==> config.mk <==
export PLATFORM = asap7
export DESIGN_NAME = charge_entry_ctrl_flat
export DESIGN_NICKNAME = d
export VERILOG_FILES = /design/src/rtl/charge_pkg.sv /design/src/rtl/charge_entry_ctrl_if.sv /design/src/rtl/key_edge_det.sv /design/src/rtl/charge_entry_ctrl.sv /design/src/flat_wrapper.sv
export SDC_FILE = /design/constraint.sdc
export NUM_CORES = 1
export LEC_CHECK = 0
export ABC_AREA = 1
export BUFFER_PORTS_ARGS = -buffer_cell BUFx2_ASAP7_75t_R
export CORE_MARGIN = 1
export CORE_UTILIZATION = 41
export CORNER = BC
export CTS_BUF_LIST = BUFx8_ASAP7_75t_R
export DETAILED_ROUTE_END_ITERATION = 16
export HOLD_SLACK_MARGIN = 6.0
export PLACE_DENSITY_LB_ADDON = 0.12
export SLEW_MARGIN = 20
export SYNTH_ARGS = -nofsm -noshare
export SYNTH_HDL_FRONTEND = slang
export SYNTH_HIERARCHICAL = 1
export SYNTH_MINIMUM_KEEP_SIZE = 0
export SYNTH_SLANG_ARGS = --single-unit
==> constraint.sdc <==
# times in ps, capacitances in fF
create_clock -name CLK -period 578 [get_ports CLK]
set_input_delay 86.7 -clock CLK [delete_from_list [all_inputs] [get_ports CLK]]
set_output_delay 86.7 -clock CLK [all_outputs]
set_load 0.5 [all_outputs]
==> src/rtl/charge_pkg.sv <==
// Shared types and constants for the charge-entry controller slice.
package charge_pkg;

    typedef enum logic [1:0] {
        IDLE  = 2'd0,
        ENTRY = 2'd1,
        DONE  = 2'd2
    } state_t;

    localparam int unsigned KEY_DIGIT_MAX  = 9;
    localparam int unsigned KEY_BACKSPACE  = 10;
    localparam int unsigned DEFAULT_DIGITS = 4;

endpackage

==> src/rtl/charge_entry_ctrl_if.sv <==
// keyMatrix-side inputs and display/balance-side outputs of charge_entry_ctrl.
interface charge_entry_ctrl_if
    import charge_pkg::*;
#(
    parameter int unsigned DIGITS = DEFAULT_DIGITS
);
    localparam int unsigned CW = $clog2(DIGITS + 1);

    logic                  startSet;
    logic [4:0]            num;
    logic                  start;
    logic                  clear;
    logic                  enter;
    logic [4*DIGITS-1:0]   digits;
    logic [CW-1:0]         digit_cnt;
    logic [4*DIGITS-1:0]   amount;
    logic                  amount_valid;
    logic                  busy;
    logic                  full;
    logic                  timeout;

    modport master (
        output startSet, num, start, clear, enter,
        input  digits, digit_cnt, amount, amount_valid, busy, full, timeout
    );

    modport slave (
        input  startSet, num, start, clear, enter,
        output digits, digit_cnt, amount, amount_valid, busy, full, timeout
    );

endinterface

==> src/rtl/key_edge_det.sv <==
// Registered rising-edge detector: a pulse one cycle after each 0->1 input transition.
module key_edge_det #(
    parameter int unsigned W = 1
) (
    input  logic         CLK,
    input  logic         RST_n,
    input  logic [W-1:0] level,
    output logic [W-1:0] rise
);

    logic [W-1:0] level_q;

    always_ff @(posedge CLK or negedge RST_n) begin
        if (!RST_n) begin
            level_q <= '0;
            rise    <= '0;
        end else begin
            level_q <= level;
            rise    <= level & ~level_q;
        end
    end

endmodule

==> src/rtl/charge_entry_ctrl.sv <==
// Keypad-to-BCD recharge amount entry controller with idle timeout.
// Optional backspace on key code 10 when CHARGE_BACKSPACE_EN is defined.
module charge_entry_ctrl
    import charge_pkg::*;
#(
    parameter int unsigned DIGITS      = DEFAULT_DIGITS,
    parameter int unsigned TIMEOUT_CYC = 1000000,
    parameter int unsigned CNT_W       = 20
) (
    input  logic               CLK,
    input  logic               RST_n,
    charge_entry_ctrl_if.slave kb
);

    localparam int unsigned CW = $clog2(DIGITS + 1);

    state_t              state, state_n;
    logic [4*DIGITS-1:0] digits_q, digits_n;
    logic [CW-1:0]       cnt_q, cnt_n;
    logic [4*DIGITS-1:0] amount_q, amount_n;
    logic                valid_q, valid_n;
    logic                tmo_q, tmo_n;
    logic [CNT_W-1:0]    tcnt_q, tcnt_n;

    logic [3:0] ev;
    logic       key_ev, start_ev, clear_ev, enter_ev;
    logic       digit_ev, bksp_ev, any_ev, is_full;

    key_edge_det #(.W(4)) u_edge (
        .CLK   (CLK),
        .RST_n (RST_n),
        .level ({kb.startSet, kb.start, kb.clear, kb.enter}),
        .rise  (ev)
    );

    assign key_ev   = ev[3];
    assign start_ev = ev[2];
    assign clear_ev = ev[1];
    assign enter_ev = ev[0];
    assign digit_ev = key_ev && (kb.num <= 5'(KEY_DIGIT_MAX));
`ifdef CHARGE_BACKSPACE_EN
    assign bksp_ev  = key_ev && (kb.num == 5'(KEY_BACKSPACE));
`else
    assign bksp_ev  = 1'b0;
`endif
    assign any_ev   = digit_ev | bksp_ev | start_ev | clear_ev | enter_ev;
    assign is_full  = (cnt_q == CW'(DIGITS));

    always_ff @(posedge CLK or negedge RST_n) begin
        if (!RST_n) state <= IDLE;
        else        state <= state_n;
    end

    always_comb begin
        state_n  = state;
        digits_n = digits_q;
        cnt_n    = cnt_q;
        amount_n = amount_q;
        tcnt_n   = tcnt_q;
        valid_n  = 1'b0;
        tmo_n    = 1'b0;
        unique case (state)
            IDLE, DONE: begin
                if (start_ev) begin
                    state_n  = ENTRY;
                    digits_n = '0;
                    cnt_n    = '0;
                    tcnt_n   = '0;
                end
            end
            ENTRY: begin
                // Any event in the expiry cycle cancels the timeout.
                if (any_ev) begin
                    tcnt_n = '0;
                end else if (tcnt_q == CNT_W'(TIMEOUT_CYC - 1)) begin
                    tcnt_n   = '0;
                    tmo_n    = 1'b1;
                    digits_n = '0;
                    cnt_n    = '0;
                    state_n  = IDLE;
                end else begin
                    tcnt_n = tcnt_q + 1'b1;
                end

                if (clear_ev) begin
                    digits_n = '0;
                    cnt_n    = '0;
                end else if (enter_ev) begin
                    if (cnt_q != '0) begin
                        amount_n = digits_q;
                        valid_n  = 1'b1;
                        state_n  = DONE;
                    end
                end else if (bksp_ev) begin
                    if (cnt_q != '0) begin
                        digits_n = digits_q >> 4;
                        cnt_n    = cnt_q - 1'b1;
                    end
                end else if (digit_ev && !is_full) begin
                    digits_n = {digits_q[4*DIGITS-5:0], kb.num[3:0]};
                    cnt_n    = cnt_q + 1'b1;
                end
            end
            default: state_n = IDLE;
        endcase
    end

    always_ff @(posedge CLK or negedge RST_n) begin
        if (!RST_n) begin
            digits_q <= '0;
            cnt_q    <= '0;
            amount_q <= '0;
            valid_q  <= 1'b0;
            tmo_q    <= 1'b0;
            tcnt_q   <= '0;
        end else begin
            digits_q <= digits_n;
            cnt_q    <= cnt_n;
            amount_q <= amount_n;
            valid_q  <= valid_n;
            tmo_q    <= tmo_n;
            tcnt_q   <= tcnt_n;
        end
    end

    always_comb begin
        kb.digits       = digits_q;
        kb.digit_cnt    = cnt_q;
        kb.amount       = amount_q;
        kb.amount_valid = valid_q;
        kb.timeout      = tmo_q;
        kb.busy         = (state == ENTRY);
        kb.full         = is_full;
    end

endmodule

==> src/flat_wrapper.sv <==
// flat-port wrapper written by rule: the top's interface ports become plain ports
module charge_entry_ctrl_flat import charge_pkg::*;
#(
    parameter int unsigned DIGITS      = DEFAULT_DIGITS,
    parameter int unsigned TIMEOUT_CYC = 1000000,
    parameter int unsigned CNT_W       = 20
)
  (CLK, RST_n, kb_startSet, kb_num, kb_start, kb_clear, kb_enter, kb_digits, kb_digit_cnt, kb_amount, kb_amount_valid, kb_busy, kb_full, kb_timeout);
  charge_entry_ctrl_if #(.DIGITS(DIGITS)) kb_i ();
  input  logic CLK;
  input  logic RST_n;
  input wire logic [$bits(kb_i.startSet)-1:0] kb_startSet;
  input wire logic [$bits(kb_i.num)-1:0] kb_num;
  input wire logic [$bits(kb_i.start)-1:0] kb_start;
  input wire logic [$bits(kb_i.clear)-1:0] kb_clear;
  input wire logic [$bits(kb_i.enter)-1:0] kb_enter;
  output wire logic [$bits(kb_i.digits)-1:0] kb_digits;
  output wire logic [$bits(kb_i.digit_cnt)-1:0] kb_digit_cnt;
  output wire logic [$bits(kb_i.amount)-1:0] kb_amount;
  output wire logic [$bits(kb_i.amount_valid)-1:0] kb_amount_valid;
  output wire logic [$bits(kb_i.busy)-1:0] kb_busy;
  output wire logic [$bits(kb_i.full)-1:0] kb_full;
  output wire logic [$bits(kb_i.timeout)-1:0] kb_timeout;
  assign kb_i.startSet = kb_startSet;
  assign kb_i.num = kb_num;
  assign kb_i.start = kb_start;
  assign kb_i.clear = kb_clear;
  assign kb_i.enter = kb_enter;
  assign kb_digits = kb_i.digits;
  assign kb_digit_cnt = kb_i.digit_cnt;
  assign kb_amount = kb_i.amount;
  assign kb_amount_valid = kb_i.amount_valid;
  assign kb_busy = kb_i.busy;
  assign kb_full = kb_i.full;
  assign kb_timeout = kb_i.timeout;
  charge_entry_ctrl #(.DIGITS(DIGITS), .TIMEOUT_CYC(TIMEOUT_CYC), .CNT_W(CNT_W)) u_core (.CLK(CLK), .RST_n(RST_n), .kb(kb_i));
endmodule
==> results.toml, run 1 <==
[logic_synthesis]
syn-mean-instance-area_um2 = 0.1329
synth_top_area_cell = "DFFASRHQNx1_ASAP7_75t_R"
synthDominantCellAreaShare = 0.4374
yosysSeqAreaShare = 0.4374
synth.area.top_cells = "DFFASRHQNx1_ASAP7_75t_R, NOR2x1_ASAP7_75t_R, NAND2x1_ASAP7_75t_R"
post_synth_most_frequent_cells = "INVx1_ASAP7_75t_R, DFFASRHQNx1_ASAP7_75t_R, NOR2x1_ASAP7_75t_R"
synthMostInstantiatedCell = "INVx1_ASAP7_75t_R"
synth_cell_types = 27
synthesis.area_um2 = 58.07
synth-async-reset-ratio = 1.000
yosys_register_bits = 67
yosys_warnings = 34
post_synthesis_instance_total = 437
ys_dominant_reg_cell = "DFFASRHQNx1_ASAP7_75t_R"

[worst_setup_path]
critical_path.endpoint_type = "flip-flop"
critical_path_peak_fanout = 34
critPathArrivalTime_ps = 394
worstSetupStartpointType = "flip-flop"
r2r-start = "u_core/state[0]"
startpoint_of_the_most_critical_setup_path = "u_core/state[0]"
critical_path_required_ps = 604
worstSetupPathType = "reg2reg"

[cts]
clockBufferDepth = 2
clkLatencyLatePin_ps = 41
clock_sink_count = 67
post_cts.repair.setup_buffers = 0
clock_tree.root_cell = "BUFx8_ASAP7_75t_R"
tritoncts = "done"
cts-buffers-inserted = 9
cts.reportedPaths.clkPinSlew_ps = 12
cts_hold_repair.buffers = 0
post_cts_resized = 0
cts_max_level = 3

[final_layout]
multiInputGateArea_um2 = 28.12
diodes_inserted = 0
share_of_post_route_cells_with_drive_strength_above_1 = 0.2029
filler_cell_count = 745
layout.cells.non_filler = 638
fin_nets = 558
sequential_cell_area_um2 = 25.40
layout-area-overhead-vs-synth_pct = 17.25

[global_routing]
grt_util_m2 = 0.1510
grtUsagem4 = 0.02216
grt_start_max_net_pins = 68
grt_pass1_vias = 3619
grt_pass1_wl_mm = 1.695
grt_overflow_total = 0
globalRoutem3Util = 0.1356
grt_most_used_layer = "M2"
combined_global_route_utilization_of_all_metal_layers = 0.06835

[pwr]
power_density_nw_per_um2 = 8125
irDropWorstVdd_mv = 2.904
p_leak_nw = 32.67

[sta]
fin_worst_skew_ps = 2.350
unrepaired_setup_endpoints_after_global_routing = "no"
relSlewSlack = 0.2592
fmaxAchievable_mhz = 2718
finalSetupViolCount = 0
fin_crit_ps = 367.9
setup_tns_ps = 0
worst-slew-pin-transition_ps = 237.1
timing_hold_violations_final = 0
final_critical_path_setup_slack_ps = 210.1
final_min_period_over_clock_period = 0.6365
count_of_final_max_slew_check_failures = 0
hold_slack_ps = 38.90

[status]
status = "complete, no violations"

[placement]
routabilityCongestion = 0.5155
pre_cts_ws_ps = 214.0
hpwl_um = 726.9
placed_cells_incl_taps = 622
numPortBuffers = 49

[die]
boundaryPins = 50
die_area_um2 = 193.2
starting_utilization_of_the_core_area = 0.4230
chipHeight_um = 13.90
rows = 43
die-width_um = 13.90
core_area_um2 = 137.3

[drt]
via_per_inst = 5.890
dr_total_vias = 3758
drtPass1Iterations = 4
first_iter_violations = 92
detailed_route_wire_length_per_cell_um = 1.580
wirelength_mm = 1.008
drc_viols = 0
drt.antenna.violating_nets = 0

[worst_hold_path]
hp-class = "reg2reg"
worstHoldStart = "u_core/u_edge/level_q[2]"

[flow_run]
drv_cap = 0
==> metrics by stage <==
step           cell area [µm²]  utilization  power [mW]
3_5_place_dp             65.86       0.4797      0.4029
6_report                 68.09       0.4959      0.5532
4_1_cts                  68.09       0.4959      0.5590
5_1_grt                  68.09       0.4959      0.5774
3_3_place_gp             65.86       0.4797      0.4011
2_1_floorplan            60.92            -      0.3545
==> path summary, 6_finish.rpt <==
path,endpoint,slack (ps),cells past startpoint
setup / recovery,u_core/kb.amount[12],210,7
hold / removal,u_core/u_edge/rise[2],39,1
setup reg to reg,u_core/kb.amount[12],210,7
hold reg to reg,u_core/u_edge/rise[2],39,1
max in group asynchronous,u_core/kb.digit_cnt[0],438,1
min in group asynchronous,u_core/kb.amount[15],89,1
==> layout make-up <==
type	count	share of cell area
Clock inverter	6	0.007066
Inverter	75	0.04882
Timing Repair Buffer	49	0.05246
Clock buffer	10	0.02570
Sequential cell	67	0.3730
Multi-Input combinational cell	278	0.4131
Tie cell	67	0.04304
Tap cell	86	0.03683
==> cell usage in the layout, fill, tap and decap left out, drive strengths merged <==
| cell | count |
|---|---|
| OR4 | 1 |
| OA21 | 1 |
| OAI22 | 3 |
| AO21 | 22 |
| AND3 | 16 |
| NOR2 | 69 |
| AND2 | 30 |
| DFFASRHQN | 67 |
| AOI21 | 22 |
| AND5 | 1 |
| OR2 | 2 |
| TIEHI | 67 |
| XNOR2 | 2 |
| XOR2 | 4 |
| NOR3 | 5 |
| NAND2 | 57 |
| BUF | 59 |
| AND4 | 3 |
| NAND3 | 8 |
| OAI21 | 29 |
| AO22 | 3 |
| INV | 81 |
==> flip-flops by register name, indices dropped and copies added (netlist names) <==
register,cells
u_core/tcnt_q,20
u_core/kb.amount,16
u_core/kb.digits,16
u_core/u_edge/level_q,4
u_core/u_edge/rise,4
u_core/kb.digit_cnt,3
u_core/state,2
u_core/kb.amount_valid,1
u_core/kb.timeout,1
==> worst max-delay path, cell delays in order (launching register included) <==
cell and delay, ps:
DFFASRHQNx1_ASAP7_75t_R 46, INVx1_ASAP7_75t_R 17, NAND2x2_ASAP7_75t_R 18, NOR2x1_ASAP7_75t_R 10, INVx1_ASAP7_75t_R 75, NOR2x1_ASAP7_75t_R 124
NOR2x1_ASAP7_75t_R 23, AO21x1_ASAP7_75t_R 16
==> routing by layer <==
metal | up-vias | wire length, µm
M1 | 1501 | -
M2 | 2080 | 421
M3 | 139 | 494
M4 | 38 | 61
M5 | 0 | 30
M6 | 0 | 0
M7 | - | 0
==> report_power, final <==
| part | switching (mW) | internal, mW | total, mW |
|---|---|---|---|
| Clock | 0.0716 | 0.0836 | 0.155 |
| Combinational | 0.131 | 0.0802 | 0.211 |
| Sequential | 0.0256 | 0.161 | 0.187 |
| Total | 0.228 | 0.325 | 0.553 |
==> logic make-up after synthesis <==
| kind of cell | synth area share |
|---|---|
| AND/OR/NAND/NOR | 0.3161 |
| buffers and inverters | 0.07683 |
| AO/OA/AOI/OAI | 0.1516 |
| flip-flops | 0.4374 |
| XOR/XNOR | 0.01657 |
| other | 0.001506 |
(Power assumes the default switching activity.)
==> run 2: changes to the inputs <==
==> constraint.sdc (replaced) <==
# times in ps, capacitances in fF
create_clock -name CLK -period 322 [get_ports CLK]
set_input_delay 48.3 -clock CLK [delete_from_list [all_inputs] [get_ports CLK]]
set_output_delay 48.3 -clock CLK [all_outputs]
set_load 0.5 [all_outputs]
==> run 2 against run 1 <==
Worst hold slack worse by 31 ps. Non-clock buffer count is 8 higher. Core utilization up 0.58 points. Sequential share of layout area down 0.43 points. Clock skew is 0.11 ps lower. Largest cell class unchanged. Clock-buffer cell count unchanged.
==> results.toml, run 2 (synthesis gave the netlist of run 1 again) <==
[flow_run]
drv_cap = 0

[drt]
drt.antenna.violating_nets = 0
m3WireLength_um = 517
drc_viols = 0
detail_route_m4_wl_um = 61
detailed_route_wire_length_per_cell_um = 1.624
via_per_inst = 5.912
route.layer.m2.wl_um = 438
drtPass1Iterations = 3
topRoutingLayerUsed = "M5"
wirelength_mm = 1.049
first_iter_violations = 92
dr_total_vias = 3819

[final_layout]
utilization = 0.5018
sequential_cell_area_um2 = 25.40
filler_cell_count = 780
final_cell_area_um2 = 68.89
share_of_post_route_cells_with_drive_strength_above_1 = 0.2125
mostFrequentLayoutCell = "INVx1_ASAP7_75t_R"
multiInputGateArea_um2 = 28.12
number_of_flip_flops_in_the_largest_register = 20
regMostFlops = "u_core/tcnt_q"
layout.cells.non_filler = 646
most_used_cells_in_the_layout_excluding_fill_and_tap_cells = "INVx1_ASAP7_75t_R, NOR2x1_ASAP7_75t_R, DFFASRHQNx1_ASAP7_75t_R, TIEHIx1_ASAP7_75t_R, NAND2x1_ASAP7_75t_R"
layout-area-overhead-vs-synth_pct = 18.63
diodes_inserted = 0
fin_nets = 566

[cts]
clkLatencyLatePin_ps = 40
clock_sink_count = 67
cts.reportedPaths.clkPinSlew_ps = 11
cts-buffers-inserted = 9
clock_tree.root_cell = "BUFx8_ASAP7_75t_R"
clockBufferDepth = 2
cts_max_level = 3
tritoncts = "done"

[die]
boundaryPins = 50
starting_utilization_of_the_core_area = 0.4230
die-width_um = 13.90
die_area_um2 = 193.2
rows = 43
core_area_um2 = 137.3
chipHeight_um = 13.90

[placement]
placed_cells_incl_taps = 628
pre_cts_ws_ps = 82.33
hpwl_um = 787.6
numPortBuffers = 49
placed_cell_area_um2 = 66.62
routabilityCongestion = 0.5158

[worst_setup_path]
critical_path_peak_fanout = 11
critPathArrivalTime_ps = 262
critical_path.endpoint_type = "flip-flop"
slowest_stage = "DFFASRHQNx1_ASAP7_75t_R"
reg2reg_to = "u_core/kb.digits[12]"
worstSetupPathType = "reg2reg"
regToRegSetupSlack_ps = 85
r2r.worst_path.cells = 9
crit_buf_inv = 2
crit_path_cell_trace = "INVx1 -> NAND2x1 -> NOR2x1 -> NAND2x1 -> NOR2x1 -> NAND3x1 -> BUFx6f -> AOI21x1 -> OAI21x1"
worstSetupStartpointType = "flip-flop"
critical_path_required_ps = 347
r2r-start = "u_core/tcnt_q[9]"
slowest_cell_delay_on_critical_path_ps = 58
cpLargestDelayFamily = "simple AND/OR/NAND/NOR gates"
startpoint_of_the_most_critical_setup_path = "u_core/tcnt_q[9]"

[sta]
setup_tns_ps = 0
final_critical_path_setup_slack_ps = 85.13
relSlewSlack = 0.5121
hold_slack_ps = 8.132
fin_crit_ps = 236.9
unrepaired_setup_endpoints_after_global_routing = "no"
worst-slew-pin-transition_ps = 156.1
finalSetupViolCount = 0
fin_worst_skew_ps = 2.242
fmaxAchievable_mhz = 4222
timing_hold_violations_final = 0
final_min_period_over_clock_period = 0.7356
count_of_final_max_slew_check_failures = 0

[global_routing]
combined_global_route_utilization_of_all_metal_layers = 0.07027
grt_pass1_wl_mm = 1.747
grt_start_max_net_pins = 45
grt_overflow_total = 0
grt_pass1_vias = 3680

[worst_hold_path]
hold-path-cell-count = 1
hp-class = "in2reg"
whs_endpoint = "u_core/u_edge/level_q[2]"
worstHoldStart = "kb_start"

[pwr]
total_power_mw = 0.9942
irDropWorstVdd_mv = 5.883
power_density_nw_per_um2 = 14430
p_leak_nw = 33.70

[status]
status = "complete, no violations"
[run 2: cell types whose count changed in the layout (fill, tap and decap cells not counted), sizes merged]
cell | before | now
BUF | 59 | 67
[run 2: worst register-to-register path, stage delays in order, from the launching register on]
cell                     delay, ps
DFFASRHQNx1_ASAP7_75t_R         58
INVx1_ASAP7_75t_R               20
NAND2x1_ASAP7_75t_R             15
NOR2x1_ASAP7_75t_R              10
NAND2x1_ASAP7_75t_R             11
NOR2x1_ASAP7_75t_R              12
NAND3x1_ASAP7_75t_R             42
BUFx6f_ASAP7_75t_R              32
AOI21x1_ASAP7_75t_R             12
OAI21x1_ASAP7_75t_R             10
[run 2: where the power goes]
part,total [mW],switching [mW],leakage [nW],internal [mW]
Sequential,0.336,0.0471,6.89,0.289
Combinational,0.390,0.238,25.1,0.152
Clock,0.267,0.120,1.75,0.147
Total,0.994,0.406,33.7,0.588
[run 2: repair_timing]
action	4_1_cts	5_1_grt
hold endpoints to repair	1	1
setup buffers	0	0
endpoints found under the setup margin	0	0
hold buffers	1	1
resized for setup	0	0
[run 2: worst max-delay path by stage]
stage	to	slack (ps)	depth (start not counted)
2_1_floorplan	u_core/tcnt_q[19]	120	8
3_3_place_gp	u_core/kb.digits[13]	87	9
3_5_place_dp	u_core/kb.digits[2]	82	9
4_1_cts	u_core/kb.digits[12]	85	9
5_1_grt	u_core/kb.digits[12]	77	9
6_report	u_core/kb.digits[12]	85	9
[run 2: metal layers]
layer,up-vias,GRT usage
M7,-,0
M6,0,0
M5,0,0.02547
M4,35,0.01990
M3,149,0.1413
M2,2118,0.1577
M1,1517,-
[run 2: layout make-up]
class,count,share of cell area
tie,67,0.04254
inverter,75,0.04825
tap,86,0.03640
clock inverter,6,0.005503
clock buffer,10,0.02540
sequential,67,0.3687
multi-input combinational,278,0.4083
timing repair buffer,57,0.06497
